$ cat src/rtl/pipe_hazard_ctrl.sv
// Central stall/flush sequencer for the i2d -> d2a -> a2w in-order pipeline.
// Hazard controls are combinational from the current state and the stage
// inputs, so they act in the same cycle. A small FSM tracks d-cache waits
// with a watchdog. Saturating counters record stall and redirect activity.
module pipe_hazard_ctrl #(
  parameter int REG_ADDR_W  = 4,
  parameter int CNT_W       = 16,
  parameter int MEM_TIMEOUT = 64
) (
  input  logic                  clk,
  input  logic                  n_rst,
  input  logic                  dec_valid,
  input  logic                  dec_rs0_valid,
  input  logic [REG_ADDR_W-1:0] dec_rs0,
  input  logic                  dec_rs1_valid,
  input  logic [REG_ADDR_W-1:0] dec_rs1,
  input  logic                  dec_ps_read,
  input  logic                  act_valid,
  input  logic                  act_reg_write,
  input  logic [REG_ADDR_W-1:0] act_reg_addr,
  input  logic                  act_ps_write,
  input  logic                  act_mem_access,
  input  logic                  act_mem_load,
  input  logic                  dcache_ready,
  input  logic                  act_branch_taken,
  output logic                  pc_stall,
  output logic                  i2d_stall,
  output logic                  i2d_flush,
  output logic                  d2a_stall,
  output logic                  d2a_bubble,
  output logic                  a2w_bubble,
  output logic                  redirect,
  output logic [1:0]            state,
  output logic [CNT_W-1:0]      stall_cycles,
  output logic [CNT_W-1:0]      flush_count,
  output logic                  timeout_err
);

  localparam int WAIT_W = 16;
  localparam logic [WAIT_W-1:0] WAIT_LAST = WAIT_W'(MEM_TIMEOUT - 1);
  localparam logic [WAIT_W-1:0] WAIT_ONE  = WAIT_W'(1);
  localparam logic [CNT_W-1:0]  CNT_MAX   = {CNT_W{1'b1}};
  localparam logic [CNT_W-1:0]  CNT_ONE   = CNT_W'(1);

  typedef enum logic [1:0] {
    ST_RUN      = 2'd0,
    ST_MEM_WAIT = 2'd1,
    ST_ERR      = 2'd2
  } state_e;

  state_e            state_q, state_d;
  logic [WAIT_W-1:0] wait_cnt_q, wait_cnt_d;
  logic              timeout_err_q, timeout_err_d;
  logic [CNT_W-1:0]  stall_cycles_q, stall_cycles_d;
  logic [CNT_W-1:0]  flush_count_q, flush_count_d;

  logic mem_block;
  logic branch_hit;
  logic src_hit;
  logic load_use;
  logic stall_any;

  // Hazard detection terms from the decode and act stages.
  always_comb begin
    mem_block  = act_valid & act_mem_access & ~dcache_ready;
    branch_hit = act_valid & act_branch_taken;
    src_hit    = (act_reg_write &
                  ((dec_rs0_valid & (dec_rs0 == act_reg_addr)) |
                   (dec_rs1_valid & (dec_rs1 == act_reg_addr)))) |
                 (act_ps_write & dec_ps_read);
    load_use   = act_valid & act_mem_load & dcache_ready & dec_valid & src_hit;
  end

  // Prioritised pipeline controls; everything is held low while in reset.
  always_comb begin
    pc_stall   = 1'b0;
    i2d_stall  = 1'b0;
    i2d_flush  = 1'b0;
    d2a_stall  = 1'b0;
    d2a_bubble = 1'b0;
    a2w_bubble = 1'b0;
    redirect   = 1'b0;
    if (n_rst) begin
      if (state_q == ST_ERR || mem_block) begin
        // Freeze the front of the pipe and drain nothing into write-back.
        pc_stall   = 1'b1;
        i2d_stall  = 1'b1;
        d2a_stall  = 1'b1;
        a2w_bubble = 1'b1;
      end else if (branch_hit) begin
        redirect   = 1'b1;
        i2d_flush  = 1'b1;
        d2a_bubble = 1'b1;
      end else if (load_use) begin
        // One bubble; the following cycle forwards the load data from a2w.
        pc_stall   = 1'b1;
        i2d_stall  = 1'b1;
        d2a_bubble = 1'b1;
      end
    end
  end

  // Next-state logic for the d-cache wait FSM and its watchdog.
  always_comb begin
    state_d       = state_q;
    wait_cnt_d    = wait_cnt_q;
    timeout_err_d = timeout_err_q;
    case (state_q)
      ST_RUN: begin
        if (mem_block) begin
          state_d    = ST_MEM_WAIT;
          wait_cnt_d = '0;
        end
      end
      ST_MEM_WAIT: begin
        if (!mem_block) begin
          state_d = ST_RUN;
        end else if (wait_cnt_q == WAIT_LAST) begin
          state_d       = ST_ERR;
          timeout_err_d = 1'b1;
        end else begin
          wait_cnt_d = wait_cnt_q + WAIT_ONE;
        end
      end
      ST_ERR: begin
        state_d = ST_ERR;
      end
      default: begin
        state_d = ST_RUN;
      end
    endcase
  end

  // Saturating performance counter updates.
  always_comb begin
    stall_any      = pc_stall | d2a_stall | a2w_bubble | d2a_bubble;
    stall_cycles_d = stall_cycles_q;
    flush_count_d  = flush_count_q;
    if (stall_any && stall_cycles_q != CNT_MAX) begin
      stall_cycles_d = stall_cycles_q + CNT_ONE;
    end
    if (redirect && flush_count_q != CNT_MAX) begin
      flush_count_d = flush_count_q + CNT_ONE;
    end
  end

  // State, watchdog and counter registers with asynchronous reset.
  always_ff @(posedge clk or negedge n_rst) begin
    if (!n_rst) begin
      state_q        <= ST_RUN;
      wait_cnt_q     <= '0;
      timeout_err_q  <= 1'b0;
      stall_cycles_q <= '0;
      flush_count_q  <= '0;
    end else begin
      state_q        <= state_d;
      wait_cnt_q     <= wait_cnt_d;
      timeout_err_q  <= timeout_err_d;
      stall_cycles_q <= stall_cycles_d;
      flush_count_q  <= flush_count_d;
    end
  end

  assign state        = state_q;
  assign stall_cycles = stall_cycles_q;
  assign flush_count  = flush_count_q;
  assign timeout_err  = timeout_err_q;

endmodule

$ cat config.mk
export PLATFORM = asap7
export DESIGN_NAME = pipe_hazard_ctrl
export DESIGN_NICKNAME = d
export VERILOG_FILES = /design/src/rtl/pipe_hazard_ctrl.sv
export SDC_FILE = /design/constraint.sdc
export NUM_CORES = 1
export LEC_CHECK = 0
export ABC_AREA = 1
export BUFFER_PORTS_ARGS = -buffer_cell BUFx2_ASAP7_75t_R
export CORE_MARGIN = 2
export CORE_UTILIZATION = 62
export CORNER = TC
export CTS_BUF_LIST = BUFx16f_ASAP7_75t_R
export DETAILED_ROUTE_END_ITERATION = 7
export PLACE_DENSITY = 0.95
export SETUP_SLACK_MARGIN = 5.0
export SYNTH_ARGS = -nofsm -noshare
export SYNTH_HDL_FRONTEND = slang
export SYNTH_SLANG_ARGS = --single-unit
$ cat constraint.sdc
# times in ps, capacitances in fF
create_clock -name clk -period 710 [get_ports clk]
set_input_delay 177.5 -clock clk [delete_from_list [all_inputs] [get_ports clk]]
set_output_delay 177.5 -clock clk [all_outputs]
set_load 2 [all_outputs]
==> run summary, run 1 <==
Worst EP required -> 533 ps
Share of layout cells above drive strength 1 -> 32.79%
XOR/XNOR share of the synthesized area -> 8.698%
Relative slew slack -> 40.21%
Layout overhead on the synthesized area -> 20.19%
WHS Path Cells -> 1
Die Ht -> 13.13 um
Setup Crit Path Kind -> input pin to primary output
DIE WIDTH -> 13.13 um
Die area -> 172.3 um2
Max Cap Viol -> 0
Fmax -> 1.832 GHz
Port bufs -> 66
Peak VDD IR -> 1.899 mV
Synth area leaders -> DFFASRHQNx1, XOR2x2, NAND2x1
Routed WL -> 972 um
Outcome -> finished, final reports clean
Crit. End Element -> primary output
First-pass GRT wire length -> 1629 um
Clk slew on worst S/H paths -> 16 ps
GRT Total Usage -> 6.994%
Core area -> 80.83 um2
Final Worst Setup Slack -> 164.2 ps
Crit path top cell by count -> INVx1
Post-route minimum period -> 545.8 ps
Final hold violation count -> 0
Layout Skew -> 4.672 ps
Yosys warns -> 1
Synth top area share -> 37.45%
Slew @ Worst Pin -> 191.3 ps
H-tree depth -> 2
Pre-CTS setup slack -> 165.0 ps
Post-synth cell types -> 34
Routed via count -> 3,450
TritonRoute pass-1 iters -> 4
Power, Total -> 0.0002179 W
Tcrit/Tclk final -> 76.87%
Synthesized cell area -> 51.63 um2
Cell area after layout -> 62.05 um2
Final Slew Violations -> 0
Clock latency on the worst-skew pair -> 43 ps
Ports -> 67
Post-route ant nets -> 0
Ant diodes -> 0
PD cells -> 3511 nW/um2
Pin count of the biggest net entering global routing -> 52
Routed length per placed instance -> 1.745 um
Logic gate share of total power -> 26.8%
Number of global-route vias before repair -> 3,318
Longest Clk Path Bufs -> 2
Post-Synthesis Cells -> 375
Dpl hpwl -> 767.5 um
Crit-path max FO -> 9
Initial core utilization -> 63.87%
Drt drc -> 0
Simple-gate share of the synthesized area -> 30.73%
Overflow after GRT -> 0
Mean Syn Cell Area -> 0.1377 um2
Post-CTS Setup Repair Bufs -> 0
Post-cts resize count -> 0
Sw Share -> 34.82%
Root Buffer Master -> BUFx16f
Crit-path max cell delay -> 33 ps
#FFs+latches synth -> 51
Final Setup Violations -> 0
Num CTS Buffers -> 5
Adder-Cell Fraction of Synth Area -> 0%
Worst R2R Path Depth -> 11
Largest family of logic cells by synthesized area -> simple AND/OR/NAND/NOR gates
Vias per inst -> 6.194
Worst setup SP type -> input pin
Clk sinks -> 51
Largest area contributor in the netlist -> DFFASRHQNx1
CTS Hold Bufs -> 0
P_leak -> 48.88 nW
Filler instances -> 367
Setup TNS Final -> 0 ps
Placed cell areas -> 59.89 um2
Finished Core Util -> 76.77%
Crit-path slowest cell -> BUFx2
Part of the power in registers -> 32.3%
Row cnt -> 33
Internal power -> 0.0001420 W
GP Congestion -> 0.5427
Total net switching power -> 0.00007586 W
Critical path cell sequence -> BUFx2, INVx1, AND3x1, INVx1, NAND2x1, NOR2x1, INVx1, NOR2x2, BUFx2
Clock Power Share -> 40.9%
Final net count -> 515
Sequential share of the synthesized area -> 37.45%
CTS tree -> done
Hold Path Class -> register to register
RSZ-0062 raised after global routing -> no
Data arrival time of the critical path -> 368 ps
Post-synthesis compound-gate area fraction -> 15.31%
Iteration-0 DRC Markers -> 72
critical path, delay by kind of cell:
family,cells,cell delay (ps)
buffers and inverters,5,96
AND/OR/NAND/NOR,4,90
final cells by class:
type	instances	area [um2]	area share [%]
multi-input combinational	245	28.26	45.54
tap	66	1.925	3.102
timing repair buffer	68	5.103	8.224
inverter	68	3.047	4.911
sequential	51	19.33	31.16
tie	51	2.231	3.595
clock buffer	5	1.604	2.585
clock inverter	3	0.5540	0.8929
path summary, 6_finish.rpt:
path / slack, ps / end / from
min in group asynchronous: 182 / wait_cnt_q[4]$_DFFE_PN0P_ / n_rst
worst max-delay path: 164 / i2d_flush / dcache_ready
worst min-delay path: 56 / timeout_err$_DFFE_PN0P_ / timeout_err$_DFFE_PN0P_
worst min register to register: 56 / timeout_err$_DFFE_PN0P_ / timeout_err$_DFFE_PN0P_
worst max register to register: 250 / stall_cycles[14]$_DFFE_PN0P_ / stall_cycles[1]$_DFFE_PN0P_
max in group asynchronous: 493 / flush_count[4]$_DFFE_PN0P_ / n_rst
cell usage in the layout, fill, tap and decap left out, drive strengths merged, types with 9 or more instances in the layout:
| cell | instances |
|---|---|
| NAND2 | 60 |
| BUF | 73 |
| XOR2 | 23 |
| OAI21 | 23 |
| NOR2 | 29 |
| TIEHI | 51 |
| DFFASRHQN | 51 |
| AOI21 | 25 |
| AO21 | 9 |
| AND3 | 18 |
| INV | 70 |
| AND2 | 21 |
through the flow:
step	hold slack, ps	cells
2_1_floorplan	53.85	425
3_3_place_gp	56.22	548
3_5_place_dp	56.01	549
4_1_cts	56.76	557
5_1_grt	58.51	557
6_report	56.36	557
cell families (layout without fill, tap and decap cells):
family / count (synthesis) / in the layout
buffers and inverters: 78 / 144
AND/OR/NAND/NOR: 150 / 150
other: 1 / 51
AO/OA/AOI/OAI: 67 / 67
flip-flops: 51 / 51
XOR/XNOR: 28 / 28
Yosys cell counts, drive strengths merged:
cell / n
AND2: 21
AND3: 18
AND4: 3
AO21: 9
AO22: 2
AO31: 1
AOI21: 25
AOI211: 2
AOI22: 1
AOI221: 1
BUF: 10
DFFASRHQN: 51
INV: 68
NAND2: 60
NAND3: 6
NOR2: 29
NOR3: 5
OA21: 2
OA211: 1
OAI21: 23
OR2: 1
OR3: 4
OR4: 3
TIEHI: 1
XNOR2: 5
XOR2: 23
power groups by stage:
stage / Clock [W] / Combinational (W) / Sequential, W
2_1_floorplan: 0 / 0.0000462 / 0.0000715
3_3_place_gp: 0 / 0.0000574 / 0.0000717
5_1_grt: 0.0000923 / 0.0000614 / 0.0000707
6_report: 0.0000891 / 0.0000583 / 0.0000705
4_1_cts: 0.0000896 / 0.0000588 / 0.0000706
3_5_place_dp: 0 / 0.0000587 / 0.0000719
sequential cells by signal, summed over array words and instances, names as in the netlist:
name / cells
flush_count: 16
state: 2
stall_cycles: 16
wait_cnt_q: 16
timeout_err: 1
per-layer routing:
layer | wire length (um) | global-route usage [%]
M7 | 0 | 0
M3 | 502 | 15.26
M6 | 0 | 0
M5 | 27 | 1.543
M2 | 340 | 14.12
M4 | 102 | 2.812
No activity file was read; power rests on OpenSTA's default activity.
==> run 2, diff against run 1 <==
- CORE_UTILIZATION: 62 -> 52
- PLACE_DENSITY: 0.95 -> 0.88
- clock period: 710 -> 490 ps (I/O delays scaled with it)
==> run summary, run 2 (same netlist as run 1, synthesis figures left out) <==
Outcome -> finished, final reports clean
Crit. End Element -> primary output
Clk sinks -> 51 (unchanged)
H-tree depth -> 2 (unchanged)
Crit-path max FO -> 9 (unchanged)
GRT Total Usage -> 6.070% (-0.92 points)
Total net switching power -> 0.0001097 W (+45%)
Final Worst Setup Slack -> 54.35 ps (-109.9 ps)
Clk slew on worst S/H paths -> 13 ps (-2 ps)
Iteration-0 DRC Markers -> 112 (+56%)
Longest Clk Path Bufs -> 2 (unchanged)
Worst Path Buf+Inv -> 5 (unchanged)
Pin count of the biggest net entering global routing -> 52 (unchanged)
Routed via count -> 3,498 (+1.4%)
Initial core utilization -> 53.75% (-10 points)
Most common cell after layout, fill and taps aside -> BUFx2
Slew @ Worst Pin -> 171.9 ps (-19.45 ps)
Post-route minimum period -> 435.7 ps
Vias per inst -> 6.148 (-0.75%)
RSZ-0062 raised after global routing -> no
Fmax -> 2.295 GHz
CTS Hold Bufs -> 0 (unchanged)
Port bufs -> 66 (unchanged)
Crit-path max cell delay -> 33 ps (about the same)
Post-cts resize count -> 0 (unchanged)
Overflow after GRT -> 0 (unchanged)
Clock Power Share -> 40.7% (-0.2 points)
PD cells -> 5041 nW/um2 (+44%)
Drt drc -> 0 (unchanged)
Post-CTS Setup Repair Bufs -> 0 (unchanged)
Final Slew Violations -> 0 (unchanged)
Sw Share -> 34.75% (-0.071 points)
Ports -> 67 (unchanged)
Internal power -> 0.0002060 W (+45%)
P_leak -> 49.58 nW (+1.4%)
Critical path cell sequence -> BUFx2, INVx1, AND3x1, INVx1, NAND2x1, NOR2x1, INVx1, NOR2x2, BUFx2
Fin Hold WS -> 57.52 ps (+1.160 ps)
Num CTS Buffers -> 5 (unchanged)
Part of the power in registers -> 32.4% (about the same)
Crit-path slowest cell -> BUFx2
Routed length per placed instance -> 1.699 um (-2.6%)
Final Non-Filler Cells -> 569 (+2.2%)
Worst setup SP type -> input pin
Setup TNS Final -> 0 ps (unchanged)
Tcrit/Tclk final -> 88.91%
Post-route ant nets -> 0 (unchanged)
Row cnt -> 36 (+9.1%)
Data arrival time of the critical path -> 313 ps (-55 ps)
Die Ht -> 13.96 um (+6.4%)
Worst EP required -> 368 ps (-165 ps)
Dpl hpwl -> 790.3 um (+3.0%)
Share of layout cells above drive strength 1 -> 33.60% (+0.81 points)
Die area -> 195.0 um2 (+13%)
Max Cap Viol -> 0 (unchanged)
Ant diodes -> 0 (unchanged)
Number of global-route vias before repair -> 3,414 (+2.9%)
TritonRoute pass-1 iters -> 2 (-2)
Most frequent cells in the layout -> BUFx2, INVx1, DFFASRHQNx1, TIEHIx1, NAND2x1
Placed Cells -> 561 (+2.2%)
Root Buffer Master -> BUFx16f
Hold Path Class -> register to register
Layout overhead on the synthesized area -> 21.32%
Routed WL -> 967 um (-0.51%)
Crit path max-delay family -> buffers and inverters
Setup Crit Path Kind -> input pin to primary output
Relative slew slack -> 46.29% (+6.1 points)
GP Congestion -> 0.5394 (-0.61%)
Peak VDD IR -> 3.512 mV (+85%)
CTS tree -> done
Clock latency on the worst-skew pair -> 42 ps (-2 ps)
Final Setup Violations -> 0 (unchanged)
Layout Skew -> 3.050 ps (-1.622 ps)
Final hold violation count -> 0 (unchanged)
Final net count -> 521 (+1.2%)
Pre-CTS setup slack -> 55.13 ps (-109.9 ps)
DIE WIDTH -> 13.96 um (+6.4%)
First-pass GRT wire length -> 1590 um (-2.4%)
Crit path top cell by count -> INVx1
Core area -> 96.05 um2 (+19%)
Logic gate share of total power -> 26.9% (about the same)
==> run 2: changes by cell type in the layout (fill, tap and decap cells not counted), sizes merged <==
cell  before  now
BUF       73   79
==> run 2: per-layer routing <==
metal | track usage [%] | part of all wire [%] | wire [um]
M2 | 12.43 | 35 | 343
M7 | 0 | 0 | 0
M5 | 1.366 | 3.1 | 30
M6 | 0 | 0 | 0
M3 | 13.42 | 53 | 512
M4 | 2.021 | 8.3 | 80
==> run 2: path summary, 6_finish.rpt <==
kind / from / end / slack (ps) / depth (start not counted)
hold reg to reg: timeout_err$_DFFE_PN0P_ / timeout_err$_DFFE_PN0P_ / 58 / 1
setup / recovery: dcache_ready / i2d_flush / 54 / 9
setup reg to reg: stall_cycles[1]$_DFFE_PN0P_ / stall_cycles[10]$_DFFE_PN0P_ / 106 / 11
min in group asynchronous: n_rst / timeout_err$_DFFE_PN0P_ / 119 / 2
max in group asynchronous: n_rst / wait_cnt_q[1]$_DFFE_PN0P_ / 322 / 2
hold / removal: timeout_err$_DFFE_PN0P_ / timeout_err$_DFFE_PN0P_ / 58 / 1
==> run 2: cell type report <==
cell class	count	area, um2
clock buffers	5	1.604
clock inverters	3	0.5540
fillers	472	33.42
inverters	68	3.047
multi-input cells	245	28.26
flip-flops and latches	51	19.33
well taps	72	2.100
tie cells	51	2.231
repair buffers	74	5.511
==> run 2: power groups by stage <==
stage | Sequential (W) | Clock (W) | Combinational (W)
6_report | 0.000102 | 0.000129 | 0.0000848
5_1_grt | 0.000103 | 0.000133 | 0.0000892
3_5_place_dp | 0.000104 | 0 | 0.0000855
3_3_place_gp | 0.000104 | 0 | 0.0000840
4_1_cts | 0.000102 | 0.000129 | 0.0000858
2_1_floorplan | 0.000104 | 0 | 0.0000669
==> run 2: through the flow <==
stage | total power (W) | util [%] | cell area [um2]
after floorplan | 0.0001706 | - | 53.81
after global placement | 0.0001879 | 62.96 | 60.48
after detailed placement | 0.0001898 | 62.96 | 60.48
after CTS | 0.0003174 | 65.21 | 62.64
after global routing | 0.0003248 | 65.21 | 62.64
final | 0.0003158 | 65.21 | 62.64
==> run 3, diff against run 2 <==
- BUFFER_PORTS_ARGS: -buffer_cell BUFx2_ASAP7_75t_R -> not set
- CORE_UTILIZATION: 52 -> 57
- DONT_BUFFER_PORTS: not set -> 1
- PLACE_DENSITY: 0.88 -> 0.87
==> run summary, run 3 (same netlist as run 1, synthesis figures left out) <==
Outcome -> finished, final reports clean
Fmax -> 2.571 GHz (+12%)
Relative slew slack -> 49.45% (+3.2 points)
Filler instances -> 442 (-6.4%)
First-pass GRT wire length -> 1462 um (-8.1%)
Part of the power in registers -> 35.2% (+2.8 points)
CTS Hold Bufs -> 0 (unchanged)
TritonRoute pass-1 iters -> 3 (+1)
GP Congestion -> 0.5371 (-0.43%)
Iteration-0 DRC Markers -> 65 (-42%)
Routed via count -> 3,200 (-8.5%)
Routed length per placed instance -> 1.783 um (+4.9%)
Pin count of the biggest net entering global routing -> 54 (+3.8%)
Root Buffer Master -> BUFx16f
Crit path top cell by count -> INVx1
Longest Clk Path Bufs -> 2 (unchanged)
Total net switching power -> 0.00009562 W (-13%)
Worst Path Buf+Inv -> 3 (-2)
Crit. End Element -> primary output
Final Slew Violations -> 0 (unchanged)
Setup TNS Final -> 0 ps (unchanged)
Clock latency on the worst-skew pair -> 42 ps (about the same)
Data arrival time of the critical path -> 267 ps (-47 ps)
Drt drc -> 0 (unchanged)
Post-route ant nets -> 0 (unchanged)
Setup Crit Path Kind -> input pin to primary output
Hold Path Class -> register to register
Num CTS Buffers -> 5 (unchanged)
Critical path cell sequence -> INVx1, AND3x1, INVx1, NAND2x1, NOR2x1, INVx1, NOR2x2
Clk sinks -> 51 (unchanged)
Ports -> 67 (unchanged)
Final hold violation count -> 0 (unchanged)
DIE WIDTH -> 13.52 um (-3.2%)
Crit-path max FO -> 9 (unchanged)
Fin Hold WS -> 56.64 ps (-0.8832 ps)
Worst EP required -> 368 ps (about the same)
Vias per inst -> 6.478 (+5.4%)
Worst setup SP type -> input pin
Slew @ Worst Pin -> 161.8 ps (-10.11 ps)
Final Non-Filler Cells -> 494 (-13%)
Port bufs -> 0 (-100%)
RSZ-0062 raised after global routing -> no
Max Cap Viol -> 0 (unchanged)
PD cells -> 5095 nW/um2 (+1.1%)
Row cnt -> 34 (-5.6%)
Post-route minimum period -> 389.0 ps (-46.63 ps)
Die Ht -> 13.52 um (-3.2%)
Layout Skew -> 3.437 ps (+0.3872 ps)
Placed Cells -> 487 (-13%)
Sw Share -> 32.95% (-1.8 points)
Post-cts resize count -> 0 (unchanged)
GRT Total Usage -> 6.093% (+0.023 points)
Clock Power Share -> 40.9% (+0.2 points)
Internal power -> 0.0001946 W (-5.5%)
Crit-path slowest cell -> NOR2x2
Finished Core Util -> 65.66% (+0.45 points)
Clk slew on worst S/H paths -> 12 ps (about the same)
H-tree depth -> 2 (unchanged)
Routed WL -> 881 um (-8.9%)
Most frequent cells in the layout -> INVx1, DFFASRHQNx1, TIEHIx1
Initial core utilization -> 59.51% (+5.8 points)
Sequential cell area -> 19.33 um2 (unchanged)
Final Setup Violations -> 0 (unchanged)
Crit-path max cell delay -> 35 ps (+2 ps)
Final Worst Setup Slack -> 101.0 ps (+46.63 ps)
Post-CTS Setup Repair Bufs -> 0 (unchanged)
P_leak -> 42.17 nW (-15%)
CTS tree -> done
Tcrit/Tclk final -> 79.39% (-9.5 points)
Multi-input gate area -> 28.26 um2 (unchanged)
Number of global-route vias before repair -> 3,021 (-12%)
Dpl hpwl -> 726.3 um (-8.1%)
Core area -> 86.75 um2 (-9.7%)
Die area -> 182.7 um2 (-6.3%)
Peak VDD IR -> 3.159 mV (-10%)
Final net count -> 451 (-13%)
Crit path max-delay family -> simple AND/OR/NAND/NOR gates
Logic gate share of total power -> 23.9% (-3.0 points)
Ant diodes -> 0 (unchanged)
Overflow after GRT -> 0 (unchanged)
Share of layout cells above drive strength 1 -> 22.54% (-11 points)
Most common cell after layout, fill and taps aside -> INVx1
Pre-CTS setup slack -> 63.21 ps (+8.078 ps)
Layout overhead on the synthesized area -> 10.34%
[run 3: power by group through the flow]
stage / sequential [W] / clock [W] / combinational (W)
5_1_grt: 0.000103 / 0.000124 / 0.0000731
4_1_cts: 0.000103 / 0.000120 / 0.0000702
2_1_floorplan: 0.000104 / 0 / 0.0000669
3_5_place_dp: 0.000104 / 0 / 0.0000700
6_report: 0.000102 / 0.000119 / 0.0000693
3_3_place_gp: 0.000104 / 0 / 0.0000690
[run 3: worst paths after layout]
| kind | start | to | slack [ps] | cells after the start |
|---|---|---|---|---|
| worst max-delay path | dcache_ready | i2d_flush | 101 | 7 |
| worst min-delay path | timeout_err$_DFFE_PN0P_ | timeout_err$_DFFE_PN0P_ | 57 | 1 |
| worst max register to register | state[0]$_DFFE_PN0P_ | flush_count[9]$_DFFE_PN0P_ | 105 | 12 |
| worst min register to register | timeout_err$_DFFE_PN0P_ | timeout_err$_DFFE_PN0P_ | 57 | 1 |
| max in group asynchronous | n_rst | stall_cycles[0]$_DFFE_PN0P_ | 415 | 0 |
| min in group asynchronous | n_rst | stall_cycles[9]$_DFFE_PN0P_ | 58 | 0 |
[run 3: per-stage QoR]
step                area [um2]   power, W
floorplan                53.81  0.0001706
global placement         55.20  0.0001731
detailed placement       55.20  0.0001742
CTS                      56.96  0.0002929
global route             56.96  0.0002995
finish                   56.96  0.0002902
[run 3: layer usage]
layer	GRT usage, %	wire length, um	vias to the layer above
M7	0	0	-
M4	3.757	138	34
M1	-	-	1213
M5	2.080	42	0
M6	0	0	0
M2	11.87	276	1752
M3	12.19	424	201
[run 3: area by class of cell]
class                   instances  share of cell area [%]
clock buffers                   5                   2.815
clock inverters                 2                  0.2815
inverters                      68                   5.349
multi-input cells             245                   49.60
flip-flops and latches         51                   33.94
well taps                      68                   3.481
tie cells                      51                   3.916
repair buffers                  4                  0.6143
